[src/rtl/spi_master.sv]
// Byte-oriented CPOL=0 SPI master: one command per byte over valid/ready, MSB-first
// on mosi, miso sampled on each sck rise, with optional held slave select between bytes.
module spi_master #(
   parameter int NSLAVES = 4,
   parameter int HALF    = 4,
   parameter int SETUP   = 4,
   parameter int GAP     = 8,
   parameter int SELW    = (NSLAVES > 1) ? $clog2(NSLAVES) : 1
) (
   input  logic               Clk_i,
   input  logic               Rst_i,
   input  logic               cmd_valid_i,
   output logic               cmd_ready_o,
   input  logic [7:0]         cmd_data_i,
   input  logic [SELW-1:0]    cmd_sel_i,
   input  logic               cmd_hold_i,
   output logic [7:0]         rx_data_o,
   output logic               rx_valid_o,
   output logic               busy_o,
   output logic               sck_o,
   output logic               mosi_o,
   input  logic               miso_i,
   output logic [NSLAVES-1:0] ss_o
);

   typedef enum logic [2:0] {
      S_IDLE,
      S_SETUP,
      S_HIGH,
      S_LOW,
      S_GAP
   } state_t;

   state_t              state_q, state_d;
   logic [15:0]         cnt_q, cnt_d;
   logic [3:0]          bitcnt_q, bitcnt_d;
   logic [7:0]          tx_sr_q, tx_sr_d;
   logic [7:0]          rx_sr_q, rx_sr_d;
   logic                hold_q, hold_d;
   logic [NSLAVES-1:0]  ss_q, ss_d;
   logic                sck_q, sck_d;
   logic                mosi_q, mosi_d;
   logic [7:0]          rx_data_q, rx_data_d;
   logic                rx_valid_q, rx_valid_d;
   logic                busy_q, busy_d;
   logic                do_rise;
   logic [NSLAVES-1:0]  sel_oh;

   // Out-of-range indices match no line, so such a frame runs with every select low.
   for (genvar gi = 0; gi < NSLAVES; gi++) begin : g_sel
      assign sel_oh[gi] = (cmd_sel_i == SELW'(gi));
   end

   always_comb begin
      state_d    = state_q;
      cnt_d      = cnt_q + 16'd1;
      bitcnt_d   = bitcnt_q;
      tx_sr_d    = tx_sr_q;
      rx_sr_d    = rx_sr_q;
      hold_d     = hold_q;
      ss_d       = ss_q;
      sck_d      = sck_q;
      mosi_d     = mosi_q;
      rx_data_d  = rx_data_q;
      rx_valid_d = 1'b0;
      do_rise    = 1'b0;

      case (state_q)
         S_IDLE: begin
            cnt_d = '0;
            if (cmd_valid_i) begin
               state_d  = S_SETUP;
               tx_sr_d  = cmd_data_i;
               hold_d   = cmd_hold_i;
               bitcnt_d = '0;
               mosi_d   = cmd_data_i[7];
               ss_d     = sel_oh;
            end
         end
         S_SETUP: begin
            if (cnt_q == 16'(SETUP - 1)) do_rise = 1'b1;
         end
         S_HIGH: begin
            if (cnt_q == 16'(HALF - 1)) begin
               state_d = S_LOW;
               cnt_d   = '0;
               sck_d   = 1'b0;
               if (bitcnt_q < 4'd8) begin
                  mosi_d  = tx_sr_q[6];
                  tx_sr_d = {tx_sr_q[6:0], 1'b0};
               end
            end
         end
         S_LOW: begin
            if (cnt_q == 16'(HALF - 1)) begin
               if (bitcnt_q < 4'd8) begin
                  do_rise = 1'b1;
               end else begin
                  state_d    = S_GAP;
                  cnt_d      = '0;
                  rx_data_d  = rx_sr_q;
                  rx_valid_d = 1'b1;
                  if (!hold_q) ss_d = '0;
               end
            end
         end
         S_GAP: begin
            if (cnt_q == 16'(GAP - 1)) begin
               state_d = S_IDLE;
               cnt_d   = '0;
            end
         end
         default: begin
            state_d = S_IDLE;
            cnt_d   = '0;
         end
      endcase

      // miso is captured on the same edge that raises sck.
      if (do_rise) begin
         state_d  = S_HIGH;
         cnt_d    = '0;
         sck_d    = 1'b1;
         rx_sr_d  = {rx_sr_q[6:0], miso_i};
         bitcnt_d = bitcnt_q + 4'd1;
      end

      busy_d = (state_d != S_IDLE);
   end

   always_ff @(posedge Clk_i) begin
      if (Rst_i) begin
         state_q    <= S_IDLE;
         cnt_q      <= '0;
         bitcnt_q   <= '0;
         tx_sr_q    <= '0;
         rx_sr_q    <= '0;
         hold_q     <= 1'b0;
         ss_q       <= '0;
         sck_q      <= 1'b0;
         mosi_q     <= 1'b0;
         rx_data_q  <= '0;
         rx_valid_q <= 1'b0;
         busy_q     <= 1'b0;
      end else begin
         state_q    <= state_d;
         cnt_q      <= cnt_d;
         bitcnt_q   <= bitcnt_d;
         tx_sr_q    <= tx_sr_d;
         rx_sr_q    <= rx_sr_d;
         hold_q     <= hold_d;
         ss_q       <= ss_d;
         sck_q      <= sck_d;
         mosi_q     <= mosi_d;
         rx_data_q  <= rx_data_d;
         rx_valid_q <= rx_valid_d;
         busy_q     <= busy_d;
      end
   end

   assign cmd_ready_o = (state_q == S_IDLE);
   assign rx_data_o   = rx_data_q;
   assign rx_valid_o  = rx_valid_q;
   assign busy_o      = busy_q;
   assign sck_o       = sck_q;
   assign mosi_o      = mosi_q;
   assign ss_o        = ss_q;

endmodule

[config.mk]
export PLATFORM = asap7
export DESIGN_NAME = spi_master
export DESIGN_NICKNAME = d
export VERILOG_FILES = /design/src/rtl/spi_master.sv
export SDC_FILE = /design/constraint.sdc
export NUM_CORES = 1
export LEC_CHECK = 0
export ABC_CLOCK_PERIOD_IN_PS = 523
export BUFFER_PORTS_ARGS = -buffer_cell BUFx4_ASAP7_75t_R
export CAP_MARGIN = 20
export CORE_UTILIZATION = 63
export CORNER = TC
export CTS_CLUSTER_DIAMETER = 8
export DETAILED_ROUTE_END_ITERATION = 7
export GPL_TIMING_DRIVEN = 1
export PLACE_DENSITY = 0.83
export SLEW_MARGIN = 20
export SYNTH_ARGS = -nofsm -noshare
export SYNTH_HDL_FRONTEND = slang
export SYNTH_SLANG_ARGS = --single-unit
[constraint.sdc]
# times in ps, capacitances in fF
create_clock -name Clk_i -period 523 [get_ports Clk_i]
set_input_delay 26.15 -clock Clk_i [delete_from_list [all_inputs] [get_ports Clk_i]]
set_output_delay 26.15 -clock Clk_i [all_outputs]
set_load 5 [all_outputs]
==> results of run 1 <==
[through the flow]
stage | hold WS (ps) | utilization, %
final | 5.049 | 73.01
after global routing | 2.910 | 73.01
after CTS | 5.299 | 73.01
after detailed placement | 55.35 | 70.52
after global placement | 55.41 | 70.52
after floorplan | 45.55 | -
[layout make-up]
cell class                 count  area (sq um)  share of cell area (%)
inverter                      28         1.225                   2.894
sequential                    55         16.04                   37.89
tap                           56         1.633                   3.858
clock buffer                   8         1.079                   2.549
timing repair buffer          37         3.616                   8.543
multi-input combinational    172         18.74                   44.26
[flip-flops by register name (all words and copies together), names as in the netlist]
name        flops
bitcnt_q        4
rx_valid_o      1
mosi_o          1
sck_o           1
rx_data_o       8
cnt_q          16
busy_o          1
ss_o            4
hold_q          1
state_q         3
rx_sr_q         8
tx_sr_q         7
[worst max-delay path by stage]
| stage | startpoint | end | slack, ps | cells after the start |
|---|---|---|---|---|
| floorplan | cnt_q[0] | cnt_q[15] | 216 | 6 |
| global placement | cnt_q[5] | cnt_q[14] | 161 | 6 |
| detailed placement | cnt_q[5] | cnt_q[14] | 155 | 6 |
| CTS | cnt_q[5] | cnt_q[14] | 150 | 6 |
| global route | state_q[2] | cnt_q[10] | 138 | 6 |
| finish | cnt_q[0] | cnt_q[10] | 148 | 6 |
[synthesized netlist by cell type]
cell      instances
OR3x1             9
AO221x1           1
BUFx3             5
DFFHQNx1         55
XOR2x2            4
NOR3x1            5
INVx1            28
OAI22x1           1
OA21x2           11
OA22x2            1
AND2x4            5
OAI21x1           3
AND5x2            2
OR5x1             1
OA211x2          19
AOI21x1           5
OR4x1             3
AND4x1           10
OR2x2             5
AND2x2            5
NAND2x1          28
AO32x1            1
AO21x1           11
AND5x1            1
AOI211x1          8
BUFx2            12
AND3x2            6
AND3x1           18
AO31x2            1
NOR2x1            8
[power groups by stage]
stage               registers (mW)  logic, mW  clock network (mW)
detailed placement           0.134     0.0193                   0
floorplan                    0.134     0.0145                   0
global placement             0.134     0.0192                   0
global route                 0.129     0.0208              0.0810
finish                       0.128     0.0200              0.0775
CTS                          0.128     0.0200              0.0776
[worst reg2reg max path, delay by kind of cell (launching register included)]
kind,cells,stage delay (ps)
DFF,1,79
buffers and inverters,1,46
and+or+nand+nor,3,121
AOI/OAI and AO/OA,2,114
[routing by layer]
layer | GRT usage [%] | share of wire (%) | wire length (um) | vias to the layer above
M1 | - | - | - | 996
M2 | 18.48 | 43 | 245 | 1322
M3 | 14.31 | 47 | 271 | 115
M4 | 2.320 | 6.6 | 38 | 22
M5 | 2.507 | 3.3 | 19 | 0
M6 | 0 | 0 | 0 | 0
M7 | 0 | 0 | 0 | -
[cells by family (layout without fill, tap and decap cells)]
logic type             after synthesis  after routing
flip-flops                          55             55
AO/OA/AOI/OAI                       62             62
XOR/XNOR                             4              4
AND/OR/NAND/NOR                    106            106
buffers and inverters               45             73
==> key figures, run 1 <==
Cells and area
  – Most frequent cells in the layout: 55 x DFFHQNx1, 31 x BUFx4, 28 x INVx1, 28 x NAND2x1, 19 x OA211x2
  – # diodes: 0
  – Share of post-route cells with drive strength above 1: 34.67%
  – Final Non-Filler Cells: 356
  – # fillers: 298
  – Most common cell after layout, fill and taps aside: DFFHQNx1
  – Final instance area: 42.33 sq um
  – # nets final: 314
  – Area growth, synth to finish: 13.44%

Synth
  – Post-synthesis instance area: 37.31 sq um
  – Post-synth cell types: 30
  – Adder-cell area share of the yosys netlist: 0%
  – Cell taking the most area after synthesis: DFFHQNx1
  – Syn Inst Count: 272
  – Compound-Gate Fraction of Synth Area: 19.89%
  – Synth area leaders: DFFHQNx1 43%, NAND2x1 6.6%, OA211x2 5.9%
  – Synth Register Bits: 55
  – Xor/xnor share of the synthesized area: 1.719%
  – Sequential cell area fraction in the yosys report: 42.99%
  – Largest family of logic cells by synthesized area: simple AND/OR/NAND/NOR gates
  – Synth top area share: 42.99%
  – Syn_area_per_cell: 0.1372 sq um
  – Ys Warns: 1
  – Simple-gate share of the synthesized area: 28.60%
  – Syn_nets: 287

Die
  – Die span in y: 9.695 um
  – Die area: 93.99 sq um
  – Die Wd: 9.695 um
  – Starting Density: 64.36%
  – Core ar.: 57.97 sq um
  – Io pins: 32
  – Row count: 28

Setup path
  – CP top delay family: simple AND/OR/NAND/NOR gates
  – Slowest CP cell: DFFHQNx1
  – Critical Path AT: 420 ps
  – Endpoint type of the worst setup path: register
  – Cells on worst reg2reg path: 6
  – Reg2Reg Setup Slack: 148 ps
  – Reg2reg start: cnt_q[0]
  – CP Max Fanout: 24
  – Worst path bufs/invs: 1
  – Worst setup SP type: register
  – Worst Setup Path Type: reg -> reg
  – Reg2reg end: cnt_q[10]
  – Max stage delay on crit path: 79 ps
  – Worst EP required: 568 ps
  – Crit-path cells: NOR2x1, AND5x2, AO221x1, AOI211x1, BUFx3, AND3x1

STA
  – Layout Skew: 6.980 ps
  – PnR worst setup slack: 147.5 ps
  – Max Slew Vio Count: 0
  – RSZ-0062 raised after global routing: no
  – Period Utilization, post-route: 71.79%
  – Final Hold Fails: 0
  – Worst Tran Pin Value: 172.5 ps
  – Final setup fails: 0
  – Fmax: 2663 MHz
  – Relative slew slack: 46.10%
  – Final min period: 375.5 ps
  – TNS Setup: 0 ps

Placement
  – Placed cell count: 343
  – Place WS: 154.6 ps
  – Gpl congestion: 0.5251
  – Post-DP HPWL: 408.9 um
  – Placed cell area: 40.88 sq um
  – Port Buf Inserts: 31

Clock tree
  – Cts hold-fix bufs: 5
  – Clock Tree Buf Depth: 2
  – Clock Pin Slew Worst Setup and Hold Paths: 50 ps
  – Setup bufs post-CTS: 0
  – Cts bufs inserted: 5
  – CTS tree: built
  – Post-CTS Resized: 0
  – Worst skew pair latency: 59 ps
  – Clock Root Buffer: BUFx2
  – H-tree Lvls: 2
  – Clock sinks: 55

Drt
  – Iteration-0 DRC Markers: 54
  – Final ANT Viol Nets: 0
  – DRT Pass-1 Iters: 3
  – DRC violations left: 0
  – WL final: 575 um
  – Average wire per standard cell: 1.615 um
  – DR vias: 2455
  – Via/cell ratio: 6.896

Power and ir drop
  – Int Power: 0.1744 mW
  – P_leak: 39.79 nW
  – Clock share of power: 34.3%
  – Fraction of power consumed by sequential logic: 56.8%
  – Tot Pwr: 0.2258 mW
  – NetSw: 0.05130 mW
  – Switching part of the total: 22.72%
  – Total power per unit cell area: 5334 nW/um^2
  – Comb power frac: 8.8%
  – Worst ir drop on vdd: 1749 uV

Status
  – Status: completed

Hold path
  – Critical hold path startpoint: cmd_sel_i[0]
  – Hold endpoint: ss_o[1]
  – Hold Path Class: in -> reg
  – Hold Crit Depth: 3

Global routing
  – Gr usage total: 7.690%
  – First-pass GRT wire length: 979 um
  – Largest net degree at the start of global routing: 30
  – Vias in the first global route: 2267
  – Global-route congestion overflow total: 0

Flow run
  – MaxCap Viol Count: 0
No activity file was read; power rests on OpenSTA's default activity.
==> inputs of run 2 (changes only) <==
Settings changed: ABC_CLOCK_PERIOD_IN_PS 523 to 353, CORE_UTILIZATION 63 to 58, PLACE_DENSITY 0.83 to 0.78.
Clock period 523 ps to 353 ps, I/O delays scaled along.
==> key figures, run 2 (synthesis results as in run 1) <==
Clock tree
  – CTS tree: built
  – Clock Pin Slew Worst Setup and Hold Paths: 47 ps
  – Clock Root Buffer: BUFx2
  – Clock sinks: 55
  – Cts bufs inserted: 5
  – Setup bufs post-CTS: 0
  – H-tree Lvls: 2
  – Clock Tree Buf Depth: 2
  – Post-CTS Resized: 0
  – Worst skew pair latency: 58 ps

Die
  – Io pins: 32
  – Core ar.: 62.58 sq um
  – Die area: 100.4 sq um
  – Die Wd: 10.02 um
  – Starting Density: 59.62%
  – Row count: 29
  – Die span in y: 10.02 um

Setup path
  – CP Max Fanout: 15
  – Worst EP required: 396 ps
  – Reg2reg end: rx_sr_q[7]
  – Crit-path cells: AND5x2, AND5x2, BUFx3, NAND2x1, BUFx3, AOI211x1
  – Critical Path AT: 364 ps
  – Max stage delay on crit path: 77 ps
  – Worst setup SP type: register
  – Cells on worst reg2reg path: 6
  – Reg2reg start: cnt_q[5]
  – Slowest CP cell: DFFHQNx1
  – Worst Setup Path Type: reg -> reg
  – Reg2Reg Setup Slack: 32 ps
  – Endpoint type of the worst setup path: register

Global routing
  – Global-route congestion overflow total: 0
  – Gr usage total: 7.435%
  – First-pass GRT wire length: 999 um
  – M3 Use GR: 13.67%
  – M4 usage: 2.082%
  – GR Layer Usage M2: 17.56%
  – Layer with the highest usage: M2
  – Largest net degree at the start of global routing: 30
  – Vias in the first global route: 2363

Drt
  – Via/cell ratio: 6.797
  – Final ANT Viol Nets: 0
  – Average wire per standard cell: 1.569 um
  – DRT Pass-1 Iters: 4
  – WL final: 579 um
  – DRC violations left: 0
  – Iteration-0 DRC Markers: 70
  – DR vias: 2508

STA
  – TNS Setup: 0 ps
  – Max Slew Vio Count: 0
  – WHS: 8.312 ps
  – RSZ-0062 raised after global routing: no
  – Relative slew slack: 42.35%
  – Final min period: 321.2 ps
  – Period Utilization, post-route: 91.00%
  – Worst Tran Pin Value: 184.5 ps
  – Fmax: 3113 MHz
  – Layout Skew: 6.615 ps
  – Final Hold Fails: 0
  – Final setup fails: 0

Cells and area
  – # fillers: 350
  – Largest Register: cnt_q
  – Storage element area: 16.04 sq um
  – Most frequent cells in the layout: 55 x DFFHQNx1, 31 x BUFx4, 28 x INVx1, 28 x NAND2x1, 19 x OA211x2
  – # diodes: 0
  – Area growth, synth to finish: 14.93%
  – Most common cell after layout, fill and taps aside: DFFHQNx1
  – Final instance area: 42.88 sq um
  – Area of the multi-input gates: 18.74 sq um
  – # nets final: 325
  – Largest register FFs: 16
  – Share of post-route cells with drive strength above 1: 36.98%

Placement
  – Placed cell area: 41.55 sq um
  – Post-DP HPWL: 404.8 um
  – Port Buf Inserts: 31
  – Gpl congestion: 0.5312

Hold path
  – Critical hold path startpoint: cmd_hold_i
  – Hold Crit Depth: 3
  – Hold Path Class: in -> reg
  – Hold endpoint: hold_q

Status
  – Status: completed

Power and ir drop
  – P_leak: 40.60 nW
  – Total power per unit cell area: 7095 nW/um^2
  – Tot Pwr: 0.3042 mW
  – Worst ir drop on vdd: 1887 uV

Flow run
  – MaxCap Viol Count: 0
run 2: changes by cell type in the layout (fill, tap and decap cells not counted), sizes merged:
| cell | change |
|---|---|
| BUF | +11 |
run 2: worst max-delay path by stage:
stage	start	endpoint	slack (ps)	cells past startpoint
detailed placement	cnt_q[5]	rx_sr_q[3]	44	6
floorplan	cnt_q[0]	cnt_q[15]	46	6
global placement	cnt_q[5]	rx_sr_q[4]	46	6
global route	cnt_q[5]	rx_sr_q[7]	25	6
finish	cnt_q[5]	rx_sr_q[7]	32	6
CTS	cnt_q[5]	rx_sr_q[3]	35	6
run 2: metrics by stage:
stage | cells | utilization, % | worst slack [ps]
final | 369 | 68.52 | 31.78
after global routing | 369 | 68.52 | 24.94
after CTS | 368 | 68.41 | 35.25
after detailed placement | 352 | 66.40 | 44.02
after global placement | 352 | 66.40 | 46.35
after floorplan | 272 | - | 45.54
run 2: report_power, final:
group / internal, mW / switching (mW) / leakage, nW
registers: 0.187 / 0.00308 / 12.1
logic: 0.0155 / 0.0156 / 27.8
clock network: 0.0275 / 0.0555 / 0.682
run 2: critical path: cells and delay by family (launching register included):
family / cells / cell delay [ps]
AND/OR/NAND/NOR: 3 / 131
flip-flops: 1 / 77
buffers and inverters: 2 / 76
AO/OA/AOI/OAI: 1 / 18
run 2: timing repair:
action,in CTS,in global routing
endpoints found under the hold margin,14,1
setup endpoints to repair,0,0
hold buffers,8,1
run 2: metal layers:
layer	vias to the layer above	wire length (um)
M7	-	0
M6	0	0
M5	0	27
M4	28	38
M3	109	265
M2	1353	246
M1	1018	-
run 2: area by class of cell:
cell class / count / share of cell area (%)
multi-input cells: 172 / 43.69
flip-flops and latches: 55 / 37.40
repair buffers: 48 / 10.54
well taps: 58 / 3.944
inverters: 28 / 2.856
clock buffers: 8 / 1.564
==> inputs of run 3 (changes only) <==
==> constraint.sdc (replaced) <==
# times in ps, capacitances in fF
create_clock -name Clk_i -period 353 [get_ports Clk_i]
set_input_delay 35.3 -clock Clk_i [delete_from_list [all_inputs] [get_ports Clk_i]]
set_output_delay 35.3 -clock Clk_i [all_outputs]
set_load 5 [all_outputs]
==> key figures, run 3 (synthesis results as in run 1) <==
Clock tree
  – Clock Pin Slew Worst Setup and Hold Paths: 49 ps
  – Clock Tree Buf Depth: 2
  – Post-CTS Resized: 0
  – Clock sinks: 55
  – CTS tree: built
  – Cts hold-fix bufs: 1
  – Clock Root Buffer: BUFx2
  – Setup bufs post-CTS: 0
  – Worst skew pair latency: 59 ps
  – Cts bufs inserted: 5
  – H-tree Lvls: 2

Cells and area
  – Largest register FFs: 16
  – Final core occ: 67.73%
  – Most common cell after layout, fill and taps aside: DFFHQNx1
  – # diodes: 0
  – Largest Register: cnt_q
  – Area growth, synth to finish: 13.60%
  – Share of post-route cells with drive strength above 1: 35.53%
  – Most frequent cells in the layout: 55 x DFFHQNx1, 31 x BUFx4, 28 x INVx1, 28 x NAND2x1, 19 x OA211x2
  – # nets final: 318

Drt
  – M3 WL: 259 um
  – Iteration-0 DRC Markers: 57
  – Wl on M2: 244 um
  – Final ANT Viol Nets: 0
  – DRC violations left: 0
  – DRT Pass-1 Iters: 3
  – DR WL M4: 34 um
  – DR vias: 2416
  – WL final: 563 um
  – Via/cell ratio: 6.674
  – Average wire per standard cell: 1.555 um

STA
  – TNS Setup: 0 ps
  – Final min period: 322.0 ps
  – Layout Skew: 6.544 ps
  – Fmax: 3105 MHz
  – Relative slew slack: 62.06%
  – RSZ-0062 raised after global routing: no
  – Max Slew Vio Count: 0
  – Final Hold Fails: 0
  – Worst Tran Pin Value: 121.4 ps
  – Final setup fails: 0
  – Period Utilization, post-route: 91.23%

Setup path
  – Worst EP required: 395 ps
  – Critical Path AT: 364 ps
  – CP Max Fanout: 15
  – Worst setup SP type: register
  – Slowest CP cell: DFFHQNx1
  – Endpoint type of the worst setup path: register
  – Crit-path cells: AND5x2, AND5x2, BUFx3, NAND2x1, BUFx3, AOI211x1
  – Worst Setup Path Type: reg -> reg
  – Max stage delay on crit path: 77 ps

Power and ir drop
  – Switching part of the total: 24.49%
  – Tot Pwr: 0.3036 mW
  – Worst ir drop on vdd: 2108 uV
  – Int Power: 0.2292 mW
  – Total power per unit cell area: 7162 nW/um^2
  – Fraction of power consumed by sequential logic: 62.6%
  – NetSw: 0.07434 mW
  – Comb power frac: 9.9%
  – P_leak: 40.11 nW
  – Clock share of power: 27.6%

Die
  – Die Wd: 10.02 um
  – Core ar.: 62.58 sq um
  – Die area: 100.4 sq um
  – Io pins: 32
  – Die span in y: 10.02 um
  – Row count: 29
  – Starting Density: 59.62%

Global routing
  – Global-route congestion overflow total: 0
  – First-pass GRT wire length: 955 um
  – Vias in the first global route: 2251
  – Largest net degree at the start of global routing: 18
  – Gr usage total: 7.168%

Status
  – Status: completed

Placement
  – Post-DP HPWL: 411.1 um
  – Gpl congestion: 0.5404
  – Port Buf Inserts: 31

Hold path
  – Hold Path Class: in -> reg

Flow run
  – MaxCap Viol Count: 0
==> run 3: stage by stage <==
step / hold slack, ps / setup WS [ps] / instances / area (sq um)
after global routing: 4.088 / 22.27 / 362 / 42.38
after floorplan: 54.70 / 45.54 / 272 / 37.31
after detailed placement: 60.77 / 43.31 / 353 / 41.64
final: 8.522 / 30.96 / 362 / 42.38
after global placement: 61.34 / 46.25 / 353 / 41.64
after CTS: 8.047 / 34.67 / 362 / 42.38
==> run 3: final timing paths <==
path | to | slack (ps) | depth (start not counted) | from
worst max register to register | rx_sr_q[7] | 31 | 6 | cnt_q[5]
worst min-delay path | hold_q | 9 | 2 | cmd_hold_i
worst max-delay path | rx_sr_q[7] | 31 | 6 | cnt_q[5]
worst min register to register | rx_sr_q[7] | 60 | 1 | rx_sr_q[7]
==> run 3: cell type report <==
cell class / instances / area (sq um)
Clock buffer: 8 / 0.6707
Timing Repair Buffer: 41 / 4.024
Sequential cell: 55 / 16.04
Inverter: 28 / 1.225
Multi-Input combinational cell: 172 / 18.74
Fill cell: 344 / 20.19
Tap cell: 58 / 1.691
==> run 3: critical path, delay by kind of cell (launching register included) <==
family / cells / cell delay (ps)
AO/OA/AOI/OAI: 1 / 17
flip-flops: 1 / 77
buffers and inverters: 2 / 76
AND/OR/NAND/NOR: 3 / 131
==> run 3: power groups by stage <==
| stage | Sequential, mW | Combinational [mW] | Clock, mW |
|---|---|---|---|
| finish | 0.190 | 0.0299 | 0.0836 |
| detailed placement | 0.199 | 0.0297 | 0 |
| floorplan | 0.198 | 0.0214 | 0 |
| global route | 0.190 | 0.0313 | 0.0889 |
| CTS | 0.190 | 0.0300 | 0.0843 |
| global placement | 0.199 | 0.0296 | 0 |
==> run 3: routing by layer <==
metal,GRT usage (%),vias to the layer above,part of all wire (%)
M1,-,1004,-
M2,16.77,1289,43
M3,13.20,101,46
M4,2.327,22,6.0
M5,2.894,0,4.1
M6,0,0,0
M7,0,-,0
